**src/rtl/systolic_skew_feeder.sv**
```systemverilog
// Row-to-diagonal skew feeder for a systolic array: lane k delays column k by k
// advances, then zero-fills the tail of each matrix during FLUSH.
module systolic_skew_feeder #(
  parameter int BitSize     = 8,
  parameter int NumOfInputs = 4
) (
  input  logic                           clk,
  input  logic                           res,
  input  logic                           in_valid,
  input  logic                           in_last,
  input  logic [NumOfInputs*BitSize-1:0] in_data,
  output logic                           in_ready,
  output logic                           out_valid,
  output logic                           out_start,
  output logic                           out_done,
  output logic [NumOfInputs*BitSize-1:0] out_data
);
  localparam int CntW = $clog2(NumOfInputs) + 1;
  // Count value on the final FLUSH advance (n-1 advances in total).
  localparam logic [CntW-1:0] FlushLast = CntW'((NumOfInputs > 1) ? NumOfInputs - 2 : 0);

  typedef enum logic [1:0] {IDLE, STREAM, FLUSH} state_t;

  state_t             state_reg;
  logic [CntW-1:0]    flush_cnt_reg;
  logic               flushing;
  logic               acc;
  logic               adv;
  logic               first_row;
  logic               done_bit;
  logic [BitSize-1:0] tap [NumOfInputs];

  assign flushing  = (state_reg == FLUSH);
  assign in_ready  = !flushing;
  assign acc       = in_valid & in_ready;
  assign adv       = acc | flushing;
  assign first_row = acc & (state_reg == IDLE);
  assign done_bit  = (NumOfInputs == 1) ? (acc & in_last)
                                        : (flushing & (flush_cnt_reg == FlushLast));

  always_ff @(posedge clk) begin
    if (res) begin
      state_reg     <= IDLE;
      flush_cnt_reg <= '0;
      out_valid     <= 1'b0;
      out_start     <= 1'b0;
      out_done      <= 1'b0;
    end else begin
      out_valid <= adv;
      out_start <= adv & first_row;
      out_done  <= adv & done_bit;
      case (state_reg)
        IDLE, STREAM: begin
          if (acc) begin
            if (!in_last) begin
              state_reg <= STREAM;
            end else if (NumOfInputs > 1) begin
              state_reg     <= FLUSH;
              flush_cnt_reg <= '0;
            end else begin
              state_reg <= IDLE;
            end
          end
        end
        FLUSH: begin
          if (flush_cnt_reg == FlushLast) state_reg <= IDLE;
          flush_cnt_reg <= flush_cnt_reg + 1'b1;
        end
        default: state_reg <= IDLE;
      endcase
    end
  end

  genvar gi;
  generate
    for (gi = 0; gi < NumOfInputs; gi++) begin : g_lane
      logic [BitSize-1:0] lane_in;
      assign lane_in = flushing ? '0 : in_data[(NumOfInputs-gi)*BitSize-1 -: BitSize];
      if (gi == 0) begin : g_direct
        assign tap[gi] = lane_in;
      end else begin : g_delay
        logic [BitSize-1:0] line_reg [gi];
        always_ff @(posedge clk) begin
          if (res) begin
            for (int j = 0; j < gi; j++) line_reg[j] <= '0;
          end else if (adv) begin
            line_reg[0] <= lane_in;
            for (int j = 1; j < gi; j++) line_reg[j] <= line_reg[j-1];
          end
        end
        assign tap[gi] = line_reg[gi-1];
      end
    end
  endgenerate

  always_ff @(posedge clk) begin
    if (res) begin
      out_data <= '0;
    end else if (adv) begin
      for (int k = 0; k < NumOfInputs; k++)
        out_data[(NumOfInputs-k)*BitSize-1 -: BitSize] <= tap[k];
    end
  end
endmodule

```
**config.mk**
```make
export PLATFORM = ihp-sg13g2
export DESIGN_NAME = systolic_skew_feeder
export DESIGN_NICKNAME = d
export VERILOG_FILES = /design/src/rtl/systolic_skew_feeder.sv
export SDC_FILE = /design/constraint.sdc
export NUM_CORES = 1
export LEC_CHECK = 0
export BUFFER_PORTS_ARGS = -buffer_cell sg13g2_buf_2
export CORE_UTILIZATION = 56
export CTS_CLUSTER_SIZE = 4
export DETAILED_ROUTE_END_ITERATION = 8
export GPL_TIMING_DRIVEN = 0
export PLACE_DENSITY_LB_ADDON = 0.05
export SYNTH_ARGS = -nofsm -noshare
export SYNTH_HDL_FRONTEND = slang
export SYNTH_SLANG_ARGS = --single-unit
```
**constraint.sdc**
```tcl
create_clock -name clk -period 1 [get_ports clk]
set_input_delay 0.15 -clock clk [delete_from_list [all_inputs] [get_ports clk]]
set_output_delay 0.15 -clock clk [all_outputs]
set_load 0.01 [all_outputs]
```
Word-level counts from Yosys, hierarchy flattened

Memory sizes are Yosys's and may differ from the RTL's. A register that Yosys moved wholly into a read port is not among the register bits.
Cells that the tools add are included.
W data, S select, Z words.

Memories: 3
Bits of input ports: 36
Register bits after elaboration: 40
Logic and storage cells: 57
Bits in writable memories: 48

Add/subtract/negate cells: 1
Eq/ne operators: 6
Reduce and logical (&&, ||, !) cells: 7
Bitwise operators: 11
Multiplexer cells: 23

Memories:

| name                       | depth | width | read ports | clocked after Yosys merged registers in | wr ports | RTL line | RTL |
|---|---|---|---|---|---|---|---|
| g_lane[3].g_delay.line_reg | 3     | 8     | 3          | 1                                       | 3        | 82       | `logic [BitSize-1:0] line_reg [gi];` |
| g_lane[2].g_delay.line_reg | 2     | 8     | 2          | 1                                       | 2        | 82       |  |
| g_lane[1].g_delay.line_reg | 1     | 8     | 1          | 1                                       | 1        | 82       |  |

Operators with widths:

| cell                  | count |
|---|---|
| $mux W8               | 10 |
| $reduce_or A8 Y1      | 1 |
| $mux W1               | 6 |
| $mux W2               | 3 |
| $mux W3               | 2 |
| $or A1 B1 Y1          | 6 |
| $pmux W3 S2           | 1 |
| $and A1 B1 Y1         | 5 |
| $ne A2 B2 Y1 const B  | 2 |
| $pmux W2 S2           | 1 |
| $add A3 B1 Y3 const B | 1 |
| $eq A3 B2 Y1 const B  | 1 |
| $reduce_and A3 Y1     | 1 |
| $eq A2 B1 Y1 const B  | 1 |
| $eq A2 B2 Y1 const B  | 1 |
| $logic_not A2 Y1      | 1 |
| $ne A2 B1 Y1 const B  | 1 |
| $reduce_and A2 Y1     | 1 |
| $reduce_bool A2 Y1    | 1 |
| $reduce_or A2 Y1      | 1 |
| $logic_not A1 Y1      | 1 |

Depth between registers and ports, before layout

Gate-level depths: netlist of the first run.

Word-level depth: 9
Gate-level depth with buffers: 6
Mapped depth without buffers: 4

Worst setup path after synthesis of the first run

Ideal clock, no wire load.

Path kind: register to register
Start: reg state_reg[1]
End: mem g_lane[2].g_delay.line_reg[1][2]
Library setup time: 0.117 ns
Data required time: 0.883 ns
Period minus slack after synthesis: 0.909 ns
Path slack: 0.091 ns
Stages on the path, launching flop included: 7
Data arrival time: 0.792 ns
Path through: dfrbpq_1 > nor2b_2 > inv_2 > a21oi_2 > buf_2 > buf_8 > a21o_1

RTL lines:

| item                   | RTL line | RTL |
|---|---|---|
| start, declared        | 24       | `state_t state_reg;` |
| start signal, assigned | 43       | `state_reg <= IDLE;` |
| start signal, assigned | 56       | `state_reg <= STREAM;` |
| start signal, assigned | 58       | `state_reg <= FLUSH;` |
| end, declared          | 82       |  |

==> flow_summary.yaml, run 1 <==
power:
  power.net_switching_mw: 1.34
  internal_power_mw: 6.57
  pwr-share-comb: 0.103
  switching_share: 0.169
  power_density_nw_per_um2: 728
  power.share.clock: 0.268
  p_leak_nw: 195
  peakVddDrop_v: 0.00668
  seqPwrFrac: 0.629
  totalPowerFinal_mw: 7.91
final_layout:
  final_area_um2: 10900
  largest_reg_flops: 48
  fill_cells: 344
  fin_util: 0.879
  instances_no_fill: 654
  n_antenna_cell: 0
  final_common_cell: "inv_1"
  final_nets: 684
  area_growth_pct: 51.7
  drive_above_1_share: 0.278
  final_cell_mix: "inv_1, tiehi, dfrbpq_1, buf_2, a21o_1"
clock_network:
  numCtsBuffers: 17
  clk_pin_slew_worst_paths_ns: 0.04
  clock_sinks: 88
  cts_root_buf: "buf_4"
  clkLatencyLatePin_ns: 0.34
  cts_max_path_buffers: 2
  cts.htree.levels: 4
  cts_tree: "built"
setup_path:
  required_ns: 1.21
  crit_path_end_kind: "flip-flop"
  crit_top_cell: "buf_16"
  crit_fanout: 8
  slowest_delay_ns: 0.19
  start_kind: "flip-flop"
  crit_path_top_delay_cell: "dfrbpq_2"
  worstSetupPathType: "flip-flop to flip-flop"
  worst_ep_arrival_time_ns: 1.29
  path_cells: "nor2b_2 > inv_2 > a21oi_2 > buf_2 > buf_8 > buf_16 > buf_16 > a21o_1"
timing:
  tightest_slew_ns: 0.275
  rsz0062_at_grt: "yes"
  fin_crit_sh: 1.08
  relSlewSlack: 0.890
  hold_violations: 0
  period_minus_slack_ns: 1.08
  setup_ws_ns: -0.0829
  max_freq_ghz: 0.923
  setup_viol_count_final: 61
  whs_ns: 0.0779
  drv_fanout: 1
  clock-skew-final_ns: 0.00857
  finalMaxSlewViolations: 0
route:
  drc: 0
  routed_via_density: 5.72
  routed_wl_mm: 17.3
  wire_per_inst_um: 26.5
  drt-metal2-wl_mm: 9.29
  drt_first_pass_iters: 4
  route.vias.total: 3739
  drt_iter0_markers: 339
  wl_metal3_mm: 6.51
  final_antenna_net_count: 0
  metal4WireLength_mm: 1.49
synthesis:
  syn_area_um2: 7170
  syn_area_per_cell_um2: 18.4
  synthCells: 389
  synth-seq-cells: 88
  yosysSeqAreaShare: 0.602
  yosysWarnings: 2
  ys_types: 21
floorplanning:
  num_io_pins: 72
  coreArea_um2: 12400
  die_w_um: 148
  die_area_um2: 21900
  fp-row-count: 29
  well_tap_count: 0
  fp.dieH_um: 148
  initial_core_util: 0.580
worst_hold_path:
  min_path_type: "input port to flip-flop"
placement:
  place_area_um2: 8690
  dp.cells: 581
  hpwl_mm: 11.0
  portBuffers: 70
  gp_congestion: 0.486
grt:
  grt.overflow.total: 0
  antenna_found_initial: 0
  grt_first_pass_wirelength_mm: 24.5
  grt_max_degree: 17
  grt_usage: 0.0995
  grt_pass1_vias: 3628
run:
  drv_cap: 0
outcome:
  failed_checks: "max-fanout violations, negative setup slack"
  status: "complete, but fails checks"
layer usage:
| layer | vias to the layer above | track usage | share of wire |
|---|---|---|---|
| Metal1 | 1850 | - | - |
| Metal3 | 194 | 0.139 | 0.38 |
| Metal2 | 1691 | 0.275 | 0.54 |
| Metal4 | 4 | 0 | 0.086 |
| Metal5 | - | 0 | 0.0021 |
worst max-delay path: cells and delay by family, from the launching register on:
| family | cells | cell delay, ns |
|---|---|---|
| AOI/OAI and AO/OA | 2 | 0.21 |
| buffers and inverters | 5 | 0.41 |
| DFF | 1 | 0.19 |
| and+or+nand+nor | 1 | 0.15 |
path summary, 6_finish.rpt:
check / start / to / slack (ns) / cells after the start
max reg2reg: state_reg[1]$_SDFFE_PP0P_ / g_lane[3].g_delay.line_reg[2][4]$_SDFFCE_PN0P_ / -0.08 / 8
min reg2reg: g_lane[2].g_delay.line_reg[1][2]$_SDFFCE_PN0P_ / out_data[10]$_SDFFE_PP0P_ / 0.30 / 1
min: in_valid / out_start$_SDFF_PP0_ / 0.08 / 3
max: state_reg[1]$_SDFFE_PP0P_ / g_lane[3].g_delay.line_reg[2][4]$_SDFFCE_PN0P_ / -0.08 / 8
final cells by class:
cell class	count	area, um^2	share of cell area
clock buffer	17	392	0.0360
timing repair buffer	154	1930	0.177
clock inverter	8	43.5	0.00400
inverter	82	448	0.0412
multi-input combinational	182	2660	0.244
sequential	88	4310	0.397
tie	88	639	0.0587
buffer	35	452	0.0415
synth_stat cells, drive strengths merged:
library cell	instances	area share
nand2	1	0.0010
a21oi	3	0.0046
nand2b	2	0.0025
nor3	1	0.0013
dfrbpq	88	0.60
o21ai	4	0.0051
tiehi	1	0.0010
nor2b	1	0.0018
a21o	80	0.14
inv	82	0.063
xnor2	1	0.0020
xor2	1	0.0020
nor4	82	0.12
buf	36	0.040
nand3b	2	0.0035
nor2	3	0.0030
or4	1	0.0020
power groups by stage:
stage	logic [mW]	registers (mW)	clock network (mW)
after floorplan	0.261	5.02	0
after global placement	0.421	5.02	0
after detailed placement	0.472	5.02	0
after CTS	0.664	4.97	2.15
after global routing	0.877	4.98	2.31
final	0.814	4.98	2.12
metrics by stage:
step	setup slack, ns	TNS [ns]
detailed placement	-0.442	-21.28
finish	-0.0829	-2.10
global placement	-0.202	-6.22
global route	-0.171	-8.15
floorplan	0.0909	0
CTS	-0.0195	-0.0389
logic make-up after synthesis:
kind of cell | count (synthesis) | synth area share
compound gates | 87 | 0.151
buf+inv | 118 | 0.102
flops | 88 | 0.602
other cells | 1 | 0.00101
simple gates | 93 | 0.140
xor+xnor | 2 | 0.00405
repair_timing:
| action | in CTS | in global routing |
|---|---|---|
| pin swaps | 5 | 23 |
| hold endpoints to repair | 29 | 4 |
| setup buffers | 10 | 7 |
| gates resized for setup | 75 | 60 |
| hold buffers | 29 | 4 |
| setup endpoints to repair | 82 | 77 |
No activity file was read; power rests on OpenSTA's default activity.
==> inputs of run 2 (changes only) <==
CELL_PAD_IN_SITES_DETAIL_PLACEMENT = 2   (was default)
CELL_PAD_IN_SITES_GLOBAL_PLACEMENT = 2   (was default)
CORE_UTILIZATION = 38   (was 56)
==> flow_summary.yaml, run 2 (synthesis gave the netlist of run 1 again) <==
final_layout:
  fill_cells: 1072
  seqCellArea_um2: 4310
  final_cell_mix: "inv_1, tiehi, buf_2, dfrbpq_1, a21o_1"
  largest_reg_flops: 48
  drive_above_1_share: 0.250
  instances_no_fill: 653
  multi_input_area_um2: 2410
  area_growth_pct: 47.2
  n_antenna_cell: 0
  final_common_cell: "inv_1"
  final_nets: 683
grt:
  grt_pass1_vias: 3965
  grt.overflow.total: 0
  grt_max_degree: 17
  grt_first_pass_wirelength_mm: 29.0
  antenna_found_initial: 0
  grt_usage: 0.0883
timing:
  max_freq_ghz: 0.896
  relSlewSlack: 0.901
  tightest_slew_ns: 0.248
  drv_fanout: 1
  clock-skew-final_ns: 0.0121
  hold_violations: 0
  fin_crit_sh: 1.12
  rsz0062_at_grt: "yes"
  finalMaxSlewViolations: 0
  setup_viol_count_final: 74
  period_minus_slack_ns: 1.12
  setup_ws_ns: -0.116
power:
  power_density_nw_per_um2: 760
  peakVddDrop_v: 0.0119
  totalPowerFinal_mw: 8.02
  p_leak_nw: 529
setup_path:
  crit_path_top_delay_cell: "dfrbpq_2"
  slowest_delay_ns: 0.19
  crit_fanout: 8
  path_cells: "nor2b_2 > inv_2 > a21oi_2 > buf_2 > buf_8 > buf_16 > buf_16 > a21o_1"
  crit_path_end_kind: "flip-flop"
  worst_ep_arrival_time_ns: 1.33
  r2r_cells: 8
  crit_top_cell: "buf_16"
  start_kind: "flip-flop"
  required_ns: 1.21
  worstSetupPathType: "flip-flop to flip-flop"
clock_network:
  numCtsBuffers: 17
  cts_max_path_buffers: 2
  cts.htree.levels: 4
  clk_pin_slew_worst_paths_ns: 0.04
  cts_root_buf: "buf_4"
  cts_tree: "built"
  clock_sinks: 88
  clkLatencyLatePin_ns: 0.34
outcome:
  status: "complete, but fails checks"
  failed_checks: "max-fanout violations, negative setup slack"
floorplanning:
  coreArea_um2: 18100
  fp.dieH_um: 172
  initial_core_util: 0.396
  num_io_pins: 72
  die_area_um2: 29700
  well_tap_count: 0
  die_w_um: 172
  fp-row-count: 35
placement:
  pre_cts_ws_ns: -0.513
  hpwl_mm: 12.6
  dp.cells: 581
  gp_congestion: 0.475
  portBuffers: 70
route:
  drt_iter0_markers: 232
  routed_wl_mm: 21.0
  drc: 0
  drt_first_pass_iters: 4
  routed_via_density: 5.64
  final_antenna_net_count: 0
  route.vias.total: 3685
  wire_per_inst_um: 32.2
worst_hold_path:
  hold-path-cell-count: 2
  min_path_type: "input port to flip-flop"
run:
  drv_cap: 0
-- run 2: cell types whose count changed in the layout (fill, tap and decap cells not counted), sizes merged --
cell         previous run  this run
dlygate4sd3            33        31
buf                   173       174
-- run 2: cell type report --
type,instances,share of cell area
clock buffer,17,0.0372
clock inverter,8,0.00413
tie,88,0.0606
multi-input combinational,182,0.228
buffer,35,0.0363
inverter,82,0.0425
timing repair buffer,153,0.182
sequential,88,0.409
-- run 2: path summary, 6_finish.rpt --
kind / from / endpoint / slack [ns]
max: state_reg[1]$_SDFFE_PP0P_ / g_lane[3].g_delay.line_reg[2][4]$_SDFFCE_PN0P_ / -0.12
min: in_data[10] / g_lane[2].g_delay.line_reg[0][2]$_SDFFCE_PP0P_ / 0.02
max reg2reg: state_reg[1]$_SDFFE_PP0P_ / g_lane[3].g_delay.line_reg[2][4]$_SDFFCE_PN0P_ / -0.12
min reg2reg: state_reg[0]$_SDFFE_PP0P_ / out_start$_SDFF_PP0_ / 0.30
-- run 2: what timing repair did --
action	4_1_cts	5_1_grt
endpoints found under the setup margin	82	78
setup buffers	13	5
hold buffers	25	6
endpoints found under the hold margin	25	6
resized for setup	69	40
pin swaps	2	9
-- run 2: layer usage --
metal,vias up,global-route usage,wire length (um)
Metal5,-,0,0
Metal4,0,0.00138,584
Metal3,80,0.126,7930
Metal2,1762,0.238,12500
Metal1,1843,-,-
-- run 2: critical path: cells and delay by family, from the launching register on --
| kind | cells | cell delay, ns |
|---|---|---|
| compound gates | 2 | 0.24 |
| buf+inv | 5 | 0.42 |
| flops | 1 | 0.19 |
| simple gates | 1 | 0.14 |
-- run 2: power breakdown --
part / internal (mW) / switching [mW]
Sequential: 4.93 / 0.0528
Clock: 1.23 / 1.01
Combinational: 0.389 / 0.407
-- run 2: stage by stage --
stage               TNS (ns)   util  instance area [um^2]  hold slack, ns
floorplan                  0      -                  7800           0.221
global placement       -9.85  0.466                  8430           0.294
detailed placement    -23.41  0.480                  8690           0.299
CTS                  -0.0287  0.554                 10000        0.000714
global route           -8.04  0.583                 10500          0.0119
finish                 -3.59  0.583                 10500          0.0226
==> inputs of run 3 (changes only) <==
--- a/config.mk
+++ b/config.mk
@@ -8,2 +8,3 @@
 export BUFFER_PORTS_ARGS = -buffer_cell sg13g2_buf_2
+export CAP_MARGIN = 20
 export CELL_PAD_IN_SITES_DETAIL_PLACEMENT = 2
--- a/constraint.sdc
+++ b/constraint.sdc
@@ -3,2 +3,2 @@
 set_output_delay 0.15 -clock clk [all_outputs]
-set_load 0.01 [all_outputs]
+set_load 0.05 [all_outputs]
==> flow_summary.yaml, run 3 (synthesis gave the netlist of run 1 again) <==
placement:
  gp_congestion: 0.475
  hpwl_mm: 12.6
  place_area_um2: 8690
  portBuffers: 70
  dp.cells: 581
grt:
  grt_max_degree: 17
  grt_first_pass_wirelength_mm: 28.5
  antenna_found_initial: 0
  grt_usage: 0.0864
  grt.overflow.total: 0
  grt_pass1_vias: 3932
power:
  totalPowerFinal_mw: 8.01
  peakVddDrop_v: 0.0192
  power.share.clock: 0.275
  seqPwrFrac: 0.622
  power.net_switching_mw: 1.48
  switching_share: 0.185
  p_leak_nw: 530
  internal_power_mw: 6.52
  pwr-share-comb: 0.103
  power_density_nw_per_um2: 762
outcome:
  status: "complete, but fails checks"
  failed_checks: "max-fanout violations, negative setup slack"
route:
  wire_per_inst_um: 30.1
  metal4WireLength_um: 171
  drt-metal2-wl_mm: 11.9
  routed_via_density: 5.43
  drt_first_pass_iters: 4
  drc: 0
  wl_metal3_mm: 7.52
  drt_iter0_markers: 172
  routed_wl_mm: 19.6
  final_antenna_net_count: 0
  route.vias.total: 3532
setup_path:
  crit_path_top_delay_cell: "dfrbpq_2"
  start_kind: "flip-flop"
  slowest_delay_ns: 0.18
  required_ns: 1.22
  timing.critical_path.buf_inv: 4
  worst_ep_arrival_time_ns: 1.29
  crit_fanout: 8
  crit_path_end_kind: "flip-flop"
  worstSetupPathType: "flip-flop to flip-flop"
  crit_top_cell: "buf_2"
  r2r_setup_slack_ns: -0.07
  path_cells: "nor2b_2 > buf_2 > buf_8 > buf_2 > buf_4 > nor4_1 > a21o_1"
  critPathTopFamily: "buffers and inverters"
final_layout:
  fin_util: 0.580
  area_growth_pct: 46.6
  drive_above_1_share: 0.260
  instances_no_fill: 650
  final_cell_mix: "inv_1, tiehi, buf_2, dfrbpq_1, a21o_1"
  final_common_cell: "inv_1"
  n_antenna_cell: 0
  final_area_um2: 10500
  final_nets: 680
  largest_reg_flops: 48
timing:
  tightest_slew_ns: 0.305
  hold_violations: 0
  setup_viol_count_final: 48
  setup_ws_ns: -0.0693
  max_freq_ghz: 0.935
  whs_ns: 0.0206
  fin_crit_sh: 1.07
  clock-skew-final_ns: 0.00470
  finalMaxSlewViolations: 0
  period_minus_slack_ns: 1.07
  relSlewSlack: 0.878
  drv_fanout: 1
  rsz0062_at_grt: "yes"
floorplanning:
  fp-row-count: 35
  coreArea_um2: 18100
  initial_core_util: 0.396
  fp.dieH_um: 172
  die_w_um: 172
  die_area_um2: 29700
  well_tap_count: 0
  num_io_pins: 72
clock_network:
  clkLatencyLatePin_ns: 0.34
  clk_pin_slew_worst_paths_ns: 0.04
  cts_tree: "built"
  cts_root_buf: "buf_4"
  clock_sinks: 88
  cts_max_path_buffers: 2
  cts.htree.levels: 4
  numCtsBuffers: 17
worst_hold_path:
  min_path_type: "input port to flip-flop"
run:
  drv_cap: 0
-- run 3: final timing paths --
check | start | end | cells past startpoint
worst max-delay path | state_reg[1]$_SDFFE_PP0P_ | g_lane[2].g_delay.line_reg[1][6]$_SDFFCE_PN0P_ | 7
worst min-delay path | in_data[10] | g_lane[2].g_delay.line_reg[0][2]$_SDFFCE_PP0P_ | 2
worst max register to register | state_reg[1]$_SDFFE_PP0P_ | g_lane[2].g_delay.line_reg[1][6]$_SDFFCE_PN0P_ | 7
worst min register to register | state_reg[0]$_SDFFE_PP0P_ | out_start$_SDFF_PP0_ | 1
-- run 3: repair_timing --
action / in CTS / in global routing
setup endpoints to repair: 82 / 77
endpoints found under the hold margin: 25 / 5
pin swaps: 3 / 3
gates resized for setup: 68 / 41
setup buffers: 12 / 4
hold buffers: 25 / 5
cloned: 0 / 0
-- run 3: through the flow --
step                      setup slack, ns  setup TNS, ns
after global routing               -0.127          -4.92
after global placement             -0.270          -9.85
after CTS                         -0.0172        -0.0241
after detailed placement           -0.513         -23.41
after floorplan                    0.0133              0
final                             -0.0693          -1.01
-- run 3: metal layers --
| layer | up-vias | global-route usage | share of wire |
|---|---|---|---|
| Metal5 | - | 0 | 0 |
| Metal3 | 41 | 0.123 | 0.38 |
| Metal1 | 1838 | - | - |
| Metal4 | 0 | 0 | 0.0087 |
| Metal2 | 1653 | 0.235 | 0.61 |
-- run 3: power by group through the flow --
stage / Combinational (mW) / Clock (mW) / Sequential, mW
6_report: 0.827 / 2.20 / 4.98
3_5_place_dp: 0.563 / 0 / 5.03
3_3_place_gp: 0.513 / 0 / 5.03
5_1_grt: 0.897 / 2.39 / 4.99
4_1_cts: 0.732 / 2.22 / 4.98
2_1_floorplan: 0.265 / 0 / 5.09
-- run 3: final cells by class --
class	count	area [um^2]
Tie cell	88	639
Clock buffer	17	392
Fill cell	1072	7600
Buffer	35	381
Inverter	82	448
Timing Repair Buffer	150	1770
Clock inverter	8	43.5
Sequential cell	88	4310
Multi-Input combinational cell	182	2510
